===== config.mk =====
export PLATFORM = ihp-sg13g2
export DESIGN_NAME = io_input_sequencer
export DESIGN_NICKNAME = d
export VERILOG_FILES = /design/src/rtl/io_seq_pkg.sv /design/src/rtl/io_input_sequencer_sync2.sv /design/src/rtl/io_input_sequencer.sv
export SDC_FILE = /design/constraint.sdc
export NUM_CORES = 1
export LEC_CHECK = 0
export ABC_AREA = 1
export BUFFER_PORTS_ARGS = -buffer_cell sg13g2_buf_2
export CAP_MARGIN = 20
export CORE_MARGIN = 20
export CORE_UTILIZATION = 30
export DETAILED_ROUTE_END_ITERATION = 8
export HOLD_SLACK_MARGIN = 0.05
export SETUP_SLACK_MARGIN = 0.3
export SLEW_MARGIN = 40
export SYNTH_ARGS = -nofsm -noshare
export SYNTH_HDL_FRONTEND = slang
export SYNTH_HIERARCHICAL = 1
export SYNTH_SLANG_ARGS = --single-unit

===== constraint.sdc =====
create_clock -name clock -period 1.4 [get_ports clock]
set_input_delay 0.14 -clock clock [delete_from_list [all_inputs] [get_ports clock]]
set_output_delay 0.14 -clock clock [all_outputs]
set_load 0.02 [all_outputs]

===== src/rtl/io_seq_pkg.sv =====
// Shared types and constants for the switch-input sequencer.
// The input opcode is used by the decoder that drives in_req.
package io_seq_pkg;

    typedef enum logic [1:0] {
        IDLE         = 2'd0,
        WAIT_PRESS   = 2'd1,
        DONE         = 2'd2,
        WAIT_RELEASE = 2'd3
    } seqState_t;

    localparam int          DEF_SW_W            = 18;
    localparam int          DEF_DEBOUNCE_CYCLES = 4;
    localparam logic [5:0]  OP_INPUT            = 6'b010110;

endpackage


===== src/rtl/io_input_sequencer_sync2.sv =====
// Parameterized-width two-flop synchronizer with a configurable reset value.
// Each bit is synchronized independently; multi-bit values must be quasi-static.
module sync2 #(
    parameter int               WIDTH     = 1,
    parameter logic [WIDTH-1:0] RESET_VAL = '0
) (
    input  logic             clock,
    input  logic             reset,
    input  logic [WIDTH-1:0] d,
    output logic [WIDTH-1:0] q
);

    logic [WIDTH-1:0] stage1;
    logic [WIDTH-1:0] stage2;

    always_ff @(posedge clock or negedge reset) begin
        if (!reset) begin
            stage1 <= RESET_VAL;
            stage2 <= RESET_VAL;
        end else begin
            stage1 <= d;
            stage2 <= stage1;
        end
    end

    assign q = stage2;

endmodule


===== src/rtl/io_input_sequencer.sv =====
// Press-confirmed switch input: stalls the core until a debounced key press,
// then releases it for one cycle with the captured switch value.
module io_input_sequencer
    import io_seq_pkg::*;
#(
    parameter int DEBOUNCE_CYCLES = DEF_DEBOUNCE_CYCLES,
    parameter int SW_W            = DEF_SW_W,
    parameter int CNT_W           = 16
) (
    input  logic            clock,
    input  logic            reset,
    input  logic            in_req,
    input  logic            key_n,
    input  logic [SW_W-1:0] sw,
    output logic            stall,
    output logic            data_valid,
    output logic [31:0]     data
);

    localparam logic [CNT_W-1:0] CNT_LAST = CNT_W'(DEBOUNCE_CYCLES - 1);

    logic            keySync;
    logic [SW_W-1:0] swSync;

    seqState_t        stateReg, stateNext;
    logic [CNT_W-1:0] cntReg, cntNext;
    logic [31:0]      dataReg, dataNext;

    sync2 #(.WIDTH(1), .RESET_VAL(1'b1)) keySyncInst (
        .clock (clock),
        .reset (reset),
        .d     (key_n),
        .q     (keySync)
    );

    sync2 #(.WIDTH(SW_W), .RESET_VAL('0)) swSyncInst (
        .clock (clock),
        .reset (reset),
        .d     (sw),
        .q     (swSync)
    );

    always_ff @(posedge clock or negedge reset) begin
        if (!reset) begin
            stateReg <= IDLE;
            cntReg   <= '0;
            dataReg  <= '0;
        end else begin
            stateReg <= stateNext;
            cntReg   <= cntNext;
            dataReg  <= dataNext;
        end
    end

    always_comb begin
        stateNext = stateReg;
        cntNext   = cntReg;
        dataNext  = dataReg;
        case (stateReg)
            IDLE: begin
                cntNext = '0;
                // A key already held when the request appears must be released first.
                if (in_req) stateNext = keySync ? WAIT_PRESS : WAIT_RELEASE;
            end
            WAIT_PRESS: begin
                if (!in_req) begin
                    stateNext = IDLE;
                    cntNext   = '0;
                end else if (!keySync) begin
                    if (cntReg == CNT_LAST) begin
                        stateNext = DONE;
                        cntNext   = '0;
                        dataNext  = 32'(swSync);
                    end else begin
                        cntNext = cntReg + 1'b1;
                    end
                end else begin
                    cntNext = '0;
                end
            end
            DONE: begin
                stateNext = WAIT_RELEASE;
                cntNext   = '0;
            end
            WAIT_RELEASE: begin
                if (keySync) begin
                    if (cntReg == CNT_LAST) begin
                        stateNext = IDLE;
                        cntNext   = '0;
                    end else begin
                        cntNext = cntReg + 1'b1;
                    end
                end else begin
                    cntNext = '0;
                end
            end
            default: begin
                stateNext = IDLE;
                cntNext   = '0;
            end
        endcase
    end

    always_comb begin
        stall      = in_req;
        data_valid = 1'b0;
        case (stateReg)
            WAIT_PRESS: stall = 1'b1;
            DONE: begin
                stall      = 1'b0;
                data_valid = 1'b1;
            end
            default: stall = in_req;
        endcase
    end

    assign data = dataReg;

endmodule


==> results.cfg, run 1 <==
[run_status]
outcome = finished with violations
violations = fanout limit

[grt]
gr-max-usage-layer = Metal2
antenna_found_initial = 0
grt_max_degree = 17
grt_pass1_vias = 1827
grt_usage_pct = 3.780
grtUsagemetal3_pct = 6.262
use_metal2_pct = 9.190
metal4_usage_pct = 0
grt.overflow.total = 0
grt_pass1_wl_mm = 11.64

[worst_setup_path]
startpoint_type = flip-flop
crit_chain = nand2_2 -> nor3_2 -> nand4_1 -> nor3_2 -> nand4_1 -> nor3_2 -> buf_2 -> o21ai_1 -> nor2b_1
critical_path_required_ns = 1.61
max_stage_delay_ns = 0.19
path_class = reg2reg
crit_path_end_kind = flip-flop
cp_max_fo = 3
cp_data_arrival_time_ns = 1.52
cpMostUsedCell = nor3_2
cpMaxStageDelayCell = dfrbpq_2

[final_layout]
fin_nets = 335
n_fill_cell = 881
synthToLayoutAreaGrowth_pct = 31.71
multi_input_area_mm2 = 0.001005
num_antenna_cells = 0
stdcell_count = 326
drive_above_1_share_pct = 29.14
register_area_mm2 = 0.003632
fin_util_pct = 41.55

[synthesis]
ys_seq_elements = 74
ys_warn_count = 5
ys_top_cells_by_count = dfrbpq_1, nor2_1, inv_1
yosysMostFrequentCell = dfrbpq_1
synth.avg_cell_area_um2 = 24.06
yosys.area.top_type_share_pct = 74.97
ys_seq_area_share_pct = 74.97
synth.area.top_cells = dfrbpq_1, mux2_1, nor2_1, buf_1, nor3_1
synth-main-ff-cell = dfrbpq_1
netlist_area_mm2 = 0.004835
synth.distinct_cells = 23
synth_cells = 201
yosys.area.top_type = dfrbpq_1

[timing]
max_freq_mhz = 762.5
relSlewSlack_pct = 90.40
hold_violations = 0
final_max_slew_viol_count = 0
holdWs_ns = 0.1416
min_period_ns = 1.311
setup_violations = 0
period_share_pct = 93.68
rsz0062_at_grt = true
skew_ns = 0.003853
worst_pin_slew_ns = 0.2406
drv_fanout = 1
fin_setup_tns_ns = 0

[placed_design]
io_buffer_count = 41
dpl.hpwl_mm = 5.232
gp_congestion = 0.5165
dp_cells = 258

[power_and_ir_drop]
powerDensity_mw_per_mm2 = 840.0
ir_worst_vdd_mv = 9.038
p_leak_nw = 609.5

[route]
first_pass_iters = 4
drt-initial-drc-count = 60
vias = 1665
routed_wirelength_mm = 7.650
wl_metal2_mm = 4.165
drc = 0
via_per_inst = 5.107
wl_metal3_mm = 3.455
avgRoutedWirePerCell_um = 23.47
routed-wl-metal4_um = 29
antenna_left = 0

[clocking]
clk_latency_ns = 0.33
clockRootBuffer = buf_4
clock-sinks = 74
cts_buffers = 17
cts-htree-levels = 4
cts_tree = done
path_clk_slew_ns = 0.03
cts_buffer_depth = 2

[run]
maxCapViolations = 0

[die]
tapCellCount = 0
dieHeight_um = 167.0
start_util_pct = 31.55
die_width_um = 167.0
row_count = 32
die-area_mm2 = 0.02787
coreArea_mm2 = 0.01533
io_pins = 56

[min_path]
min_path_type = in2reg
state kept, by name, summed over array words and instances, names as in the netlist:
name and count:
data 18, swSyncInst/q 18, swSyncInst/stage1 18, cntReg 16, stateReg 2, keySyncInst/q 1, keySyncInst/stage1 1
worst paths after layout:
path                                                 from                         endpoint  slack [ns]  cells past startpoint
setup / recovery                      cntReg[0]$_DFF_PN0_             cntReg[14]$_DFF_PN0_        0.09                      9
setup reg to reg                      cntReg[0]$_DFF_PN0_             cntReg[14]$_DFF_PN0_        0.09                      9
max in group asynchronous                           reset  swSyncInst/stage1[10]$_DFF_PN0_        0.54                      4
hold reg to reg            swSyncInst/stage1[7]$_DFF_PN0_        swSyncInst/q[7]$_DFF_PN0_        0.19                      0
min in group asynchronous                           reset        swSyncInst/q[4]$_DFF_PN0_        0.43                      2
hold / removal                                     in_req          stateReg[1]$_DFFE_PN0P_        0.14                      5
stage by stage:
stage          worst slack (ns)  area, um2  total power [W]
3_5_place_dp            0.06222       5334         0.003809
5_1_grt                0.001110       6369         0.005537
3_3_place_gp            0.09684       5334         0.003800
4_1_cts                 0.08611       6245         0.005379
6_report                0.08853       6369         0.005349
2_1_floorplan           0.09820       4942         0.003560
layer usage:
metal,up-vias,share of wire (%)
Metal1,929,-
Metal2,726,54
Metal3,10,45
Metal4,0,0.38
Metal5,-,0
worst max-delay path, delay by kind of cell, from the launching register on:
| kind | cells | cell delay [ns] |
|---|---|---|
| AO/OA/AOI/OAI | 1 | 0.06 |
| flip-flops | 1 | 0.19 |
| AND/OR/NAND/NOR | 7 | 0.82 |
| buffers and inverters | 1 | 0.13 |
repair_timing:
item,in CTS,in global routing
endpoints found under the hold margin,19,3
endpoints found under the setup margin,31,32
pin swaps,3,5
resized for setup,15,10
setup buffers,8,8
hold buffers,19,1
where the power goes:
group	switching (W)	total, W	internal (W)
logic	0.000325	0.000595	0.000271
registers	0.0000763	0.00324	0.00316
clock network	0.000573	0.00152	0.000945
area by class of cell:
cell class,count,area share (%)
tie cells,14,1.595
clock buffers,26,7.179
multi-input cells,88,15.78
repair buffers,97,15.95
inverters,21,1.937
clock inverters,6,0.5128
flip-flops and latches,74,57.04
cell usage in the layout, fill, tap and decap left out, drive strengths merged:
| cell type | netlist | routed |
|---|---|---|
| a21o | 1 | 1 |
| a21oi | 1 | 1 |
| buf | 17 | 103 |
| dfrbpq | 74 | 74 |
| dlygate4sd3 | 0 | 20 |
| inv | 21 | 27 |
| mux2 | 18 | 18 |
| nand2 | 11 | 11 |
| nand2b | 3 | 3 |
| nand3 | 2 | 2 |
| nand4 | 2 | 2 |
| nor2 | 22 | 22 |
| nor2b | 3 | 3 |
| nor3 | 15 | 15 |
| nor4 | 3 | 3 |
| o21ai | 6 | 6 |
| or4 | 1 | 1 |
| tielo | 1 | 14 |
cells by family after synthesis:
logic type,Yosys count,share of synthesized area [%]
flops,74,74.97
compound gates,8,1.576
mux,18,6.754
simple gates,62,11.48
other cells,1,0.1501
buf+inv,38,5.066
(Power assumes the default switching activity.)
==> run 2, diff against run 1 <==
--- a/config.mk
+++ b/config.mk
@@ -6,8 +6,8 @@
 export NUM_CORES = 1
 export LEC_CHECK = 0
 export ABC_AREA = 1
-export BUFFER_PORTS_ARGS = -buffer_cell sg13g2_buf_2
-export CAP_MARGIN = 20
+export BUFFER_PORTS_ARGS = -buffer_cell sg13g2_buf_4
+export CAP_MARGIN = 25
 export CORE_MARGIN = 20
 export CORE_UTILIZATION = 30
 export DETAILED_ROUTE_END_ITERATION = 8
==> run 2 against run 1 <==
  * The run still ends with fanout limit unresolved
  * Sequential power about the same
  * Combinational power up 15%
  * Via count down 1.1%
  * First-iteration DRC count down 33%
  * Power up 1.7%
  * Maximum frequency up 4.8%
  * Clock-buffer cell count unchanged
  * Sequential share of layout area down 2.2 points
  * Clock skew up 0.0012 ns
  * Register-to-register slack better by 0.06 ns
  * Sequential cell count unchanged
  * Critical path type unchanged
  * Largest power group unchanged
==> results.cfg, run 2 (same netlist as run 1, synthesis figures left out) <==
[run_status]
outcome = finished with violations
violations = fanout limit

[timing]
rsz0062_at_grt = true
period_share_pct = 89.35
fin_setup_tns_ns = 0
skew_ns = 0.005013
setup_slack_ns = 0.1491
min_period_ns = 1.251
setup_violations = 0
relSlewSlack_pct = 90.07
final_max_slew_viol_count = 0
drv_fanout = 1
max_freq_mhz = 799.4
holdWs_ns = 0.1292
worst_pin_slew_ns = 0.2491
hold_violations = 0

[die]
io_pins = 56
dieHeight_um = 167.0
row_count = 32
start_util_pct = 31.55
die-area_mm2 = 0.02787
coreArea_mm2 = 0.01533
die_width_um = 167.0
tapCellCount = 0

[route]
vias = 1647
via_per_inst = 5.083
avgRoutedWirePerCell_um = 23.44
antenna_left = 0
first_pass_iters = 4
routed_wirelength_mm = 7.596
drc = 0
drt-initial-drc-count = 40

[power_and_ir_drop]
p_leak_nw = 598.2
powerDensity_mw_per_mm2 = 821.2
ir_worst_vdd_mv = 9.531
power_w = 0.005443

[clocking]
clockRootBuffer = buf_4
path_clk_slew_ns = 0.03
cts_tree = done
cts_buffer_depth = 2
clk_latency_ns = 0.33
cts_buffers = 17
clock-sinks = 74
cts-htree-levels = 4

[worst_setup_path]
cp_data_arrival_time_ns = 1.46
cp_max_fo = 4
path_class = reg2reg
critical_path_required_ns = 1.61
crit_path_end_kind = flip-flop
startpoint_type = flip-flop

[final_layout]
synthToLayoutAreaGrowth_pct = 37.07
stdcell_count = 324
layout_commonest_cell = dfrbpq_1
num_antenna_cells = 0
fin_nets = 333
drive_above_1_share_pct = 31.48
final_cell_mix = dfrbpq_1, buf_4, buf_1

[grt]
grt.overflow.total = 0
grt_pass1_vias = 1826
antenna_found_initial = 0
grt_usage_pct = 3.791
grt_max_degree = 17
grt_pass1_wl_mm = 11.64

[placed_design]
io_buffer_count = 41
dp_cells = 260
dpl.hpwl_mm = 5.413
gp_congestion = 0.5192
post-place-ws_ns = 0.07293

[min_path]
min_path_type = in2reg

[run]
maxCapViolations = 0
run 2: cell types whose count changed in the layout (fill, tap and decap cells not counted), moves of 2 or more:
| cell | delta |
|---|---|
| nor4_2 | +2 |
| buf_1 | -4 |
| buf_2 | -37 |
| buf_4 | +37 |
| nor4_1 | -2 |
| buf_8 | +2 |
| inv_2 | -2 |
run 2: area by class of cell:
| class | count | area (um2) |
|---|---|---|
| timing repair buffer | 95 | 1236 |
| sequential | 74 | 3634 |
| fill | 877 | 8700 |
| tie | 14 | 101.6 |
| clock inverter | 6 | 32.66 |
| inverter | 21 | 125.2 |
| clock buffer | 26 | 457.2 |
| multi-input combinational | 88 | 1041 |
run 2: worst paths after layout:
kind | depth (start not counted) | endpoint | startpoint | slack [ns]
max in group asynchronous | 4 | cntReg[6]$_DFF_PN0_ | reset | 0.57
worst max register to register | 9 | cntReg[15]$_DFF_PN0_ | cntReg[0]$_DFF_PN0_ | 0.15
worst min register to register | 0 | swSyncInst/q[10]$_DFF_PN0_ | swSyncInst/stage1[10]$_DFF_PN0_ | 0.19
worst max-delay path | 9 | cntReg[15]$_DFF_PN0_ | cntReg[0]$_DFF_PN0_ | 0.15
worst min-delay path | 5 | stateReg[1]$_DFFE_PN0P_ | in_req | 0.13
min in group asynchronous | 2 | swSyncInst/stage1[17]$_DFF_PN0_ | reset | 0.36
run 2: worst max-delay path, stage by stage, from the launching register on:
cell and delay [ns]:
dfrbpq_2 0.19, nand2_2 0.06, nor3_2 0.08, nand4_1 0.15, nor3_2 0.11, nand4_1 0.16
nor3_2 0.17, nand2_2 0.09, nand2b_2 0.03, nor2b_2 0.09
run 2: report_power, final:
part	internal [W]	switching, W
clock network	0.000945	0.000566
logic	0.000357	0.000329
registers	0.00316	0.0000854
total	0.00446	0.000981
run 2: per-stage QoR:
step	utilization (%)	instance area (um2)
2_1_floorplan	-	4942
3_3_place_gp	36.32	5567
3_5_place_dp	36.32	5567
4_1_cts	42.57	6525
5_1_grt	43.24	6628
6_report	43.24	6628
run 2: layer usage:
| metal | vias up | global-route usage, % | wire, um |
|---|---|---|---|
| Metal1 | 923 | - | - |
| Metal2 | 708 | 8.982 | 4177 |
| Metal3 | 16 | 6.459 | 3385 |
| Metal4 | 0 | 0 | 33 |
| Metal5 | - | 0 | 0 |
run 2: what timing repair did:
| action | in CTS | in global routing |
|---|---|---|
| hold endpoints to repair | 20 | 0 |
| hold buffers | 20 | 0 |
| setup buffers | 7 | 5 |
| pin swaps | 1 | 3 |
| gates resized for setup | 19 | 16 |
| setup endpoints to repair | 33 | 28 |
==> run 3, diff against run 2 <==
--- a/config.mk
+++ b/config.mk
@@ -9,9 +9,10 @@
 export BUFFER_PORTS_ARGS = -buffer_cell sg13g2_buf_4
 export CAP_MARGIN = 25
 export CORE_MARGIN = 20
-export CORE_UTILIZATION = 30
+export CORE_UTILIZATION = 48
 export DETAILED_ROUTE_END_ITERATION = 8
 export HOLD_SLACK_MARGIN = 0.05
+export PLACE_DENSITY = 0.77
 export SETUP_SLACK_MARGIN = 0.3
 export SLEW_MARGIN = 40
 export SYNTH_ARGS = -nofsm -noshare
==> run 3 against run 2 <==
  * The flow still finishes with violations (fanout limit)
  * Via count grew 2.9%
  * Register-to-register slack lost 0.096 ns
  * Sequential cell count is the same
  * Combinational power grew 1%
  * Core utilization grew 26 points
  * Largest cell class unchanged
==> results.cfg, run 3 (same netlist as run 1, synthesis figures left out) <==
[run_status]
outcome = finished with violations
violations = fanout limit

[power_and_ir_drop]
powerDensity_mw_per_mm2 = 830.2
power_w = 0.005459
ir_worst_vdd_mv = 8.418
p_leak_nw = 232.0

[worst_setup_path]
critical_path_required_ns = 1.60
ff2ff_path_depth = 11
cpMaxStageDelayCell = dfrbpq_2
cp-endpoint = cntReg[13]$_DFF_PN0_
cp_data_arrival_time_ns = 1.55
crit_chain = inv_1 -> nor3_2 -> nand4_1 -> nor3_2 -> nand4_1 -> buf_2 -> buf_1 -> buf_8 -> nor2_2 -> nor2_1 -> nor3_1
startpoint_type = flip-flop
timing.rr.start = cntReg[3]$_DFF_PN0_
cp_max_fo = 3
reg2reg_to = cntReg[13]$_DFF_PN0_
startpoint = cntReg[3]$_DFF_PN0_
path_class = reg2reg
max_stage_delay_ns = 0.20
rrSetupSlack_ns = 0.05
crit_path_end_kind = flip-flop

[timing]
worst_pin_slew_ns = 0.2321
relSlewSlack_pct = 90.74
final_max_slew_viol_count = 0
rsz0062_at_grt = true
hold_violations = 0
period_share_pct = 96.18
setup_slack_ns = 0.05351
fin_setup_tns_ns = 0
max_freq_mhz = 742.7
drv_fanout = 1
skew_ns = 0.004637
min_period_ns = 1.346
setup_violations = 0

[die]
die-area_mm2 = 0.01970
tapCellCount = 0
dieHeight_um = 140.4
io_pins = 56
coreArea_mm2 = 0.009435
row_count = 25
start_util_pct = 51.25
die_width_um = 140.4

[final_layout]
layout_commonest_cell = dfrbpq_1
drive_above_1_share_pct = 28.44
num_antenna_cells = 0
stdcell_count = 327
synthToLayoutAreaGrowth_pct = 35.99
n_fill_cell = 417
fin_nets = 336
final_cell_mix = dfrbpq_1, buf_4, buf_1

[placed_design]
gp_congestion = 0.5324
post-place-ws_ns = -0.04431
io_buffer_count = 41
dp_cells = 261
dpl.hpwl_mm = 5.449

[grt]
grt_pass1_vias = 1888
grt.overflow.total = 0
grt_usage_pct = 5.857
grt_pass1_wl_mm = 12.25
antenna_found_initial = 0
grt_max_degree = 17

[clocking]
clockRootBuffer = buf_4
clk_latency_ns = 0.33
cts_buffers = 17
clock-sinks = 74
cts_buffer_depth = 2
path_clk_slew_ns = 0.03
cts-htree-levels = 4
cts_tree = done

[route]
first_pass_iters = 4
antenna_left = 0
drt-initial-drc-count = 86
avgRoutedWirePerCell_um = 23.77
drc = 0
via_per_inst = 5.183
vias = 1695
routed_wirelength_mm = 7.773

[run]
maxCapViolations = 0

[min_path]
min_path_type = in2async
-- run 3: layer usage --
layer   routed length (um)  GRT usage [%]
Metal5                   0              0
Metal4                  71              0
Metal3                3549          9.287
Metal2                4153          14.81
-- run 3: metrics by stage --
step	instance area, um2	hold slack [ns]	utilization [%]
finish	6575	0.1383	69.69
CTS	6510	0.1290	69.00
global route	6575	0.1214	69.69
global placement	5572	0.1837	59.06
floorplan	4942	0.1722	-
detailed placement	5572	0.1842	59.06
-- run 3: final cells by class --
class / count / area (um2) / area share [%]
Sequential cell: 74 / 3632 / 55.24
Timing Repair Buffer: 98 / 1230 / 18.71
Multi-Input combinational cell: 88 / 997.9 / 15.18
Clock buffer: 26 / 457.2 / 6.954
Inverter: 21 / 123.4 / 1.876
Tie cell: 14 / 101.6 / 1.545
Clock inverter: 6 / 32.66 / 0.4967
-- run 3: how the worst min path moves through the flow --
stage	startpoint	end	slack [ns]	cells past startpoint
3_3_place_gp	swSyncInst/stage1[9]$_DFF_PN0_	swSyncInst/q[9]$_DFF_PN0_	0.18	0
5_1_grt	reset	swSyncInst/stage1[2]$_DFF_PN0_	0.12	2
3_5_place_dp	swSyncInst/stage1[9]$_DFF_PN0_	swSyncInst/q[9]$_DFF_PN0_	0.18	0
6_report	reset	swSyncInst/q[16]$_DFF_PN0_	0.14	2
2_1_floorplan	sw[0]	swSyncInst/stage1[0]$_DFF_PN0_	0.17	0
4_1_cts	reset	cntReg[6]$_DFF_PN0_	0.13	2
-- run 3: repair_timing --
item,in CTS,in global routing
endpoints found under the hold margin,19,0
setup buffers,10,5
pin swaps,4,3
gates resized for setup,20,5
setup endpoints to repair,27,33
hold buffers,19,0
-- run 3: power breakdown --
group          total [W]  internal [W]  switching, W
Clock            0.00152      0.000945      0.000575
Combinational   0.000695      0.000357      0.000337
Sequential       0.00324       0.00316     0.0000839
Total            0.00546       0.00446      0.000996
-- run 3: critical path, delay by kind of cell, from the launching register on --
family	cells	cell delay [ns]
DFF	1	0.20
buffers and inverters	4	0.31
and+or+nand+nor	7	0.72
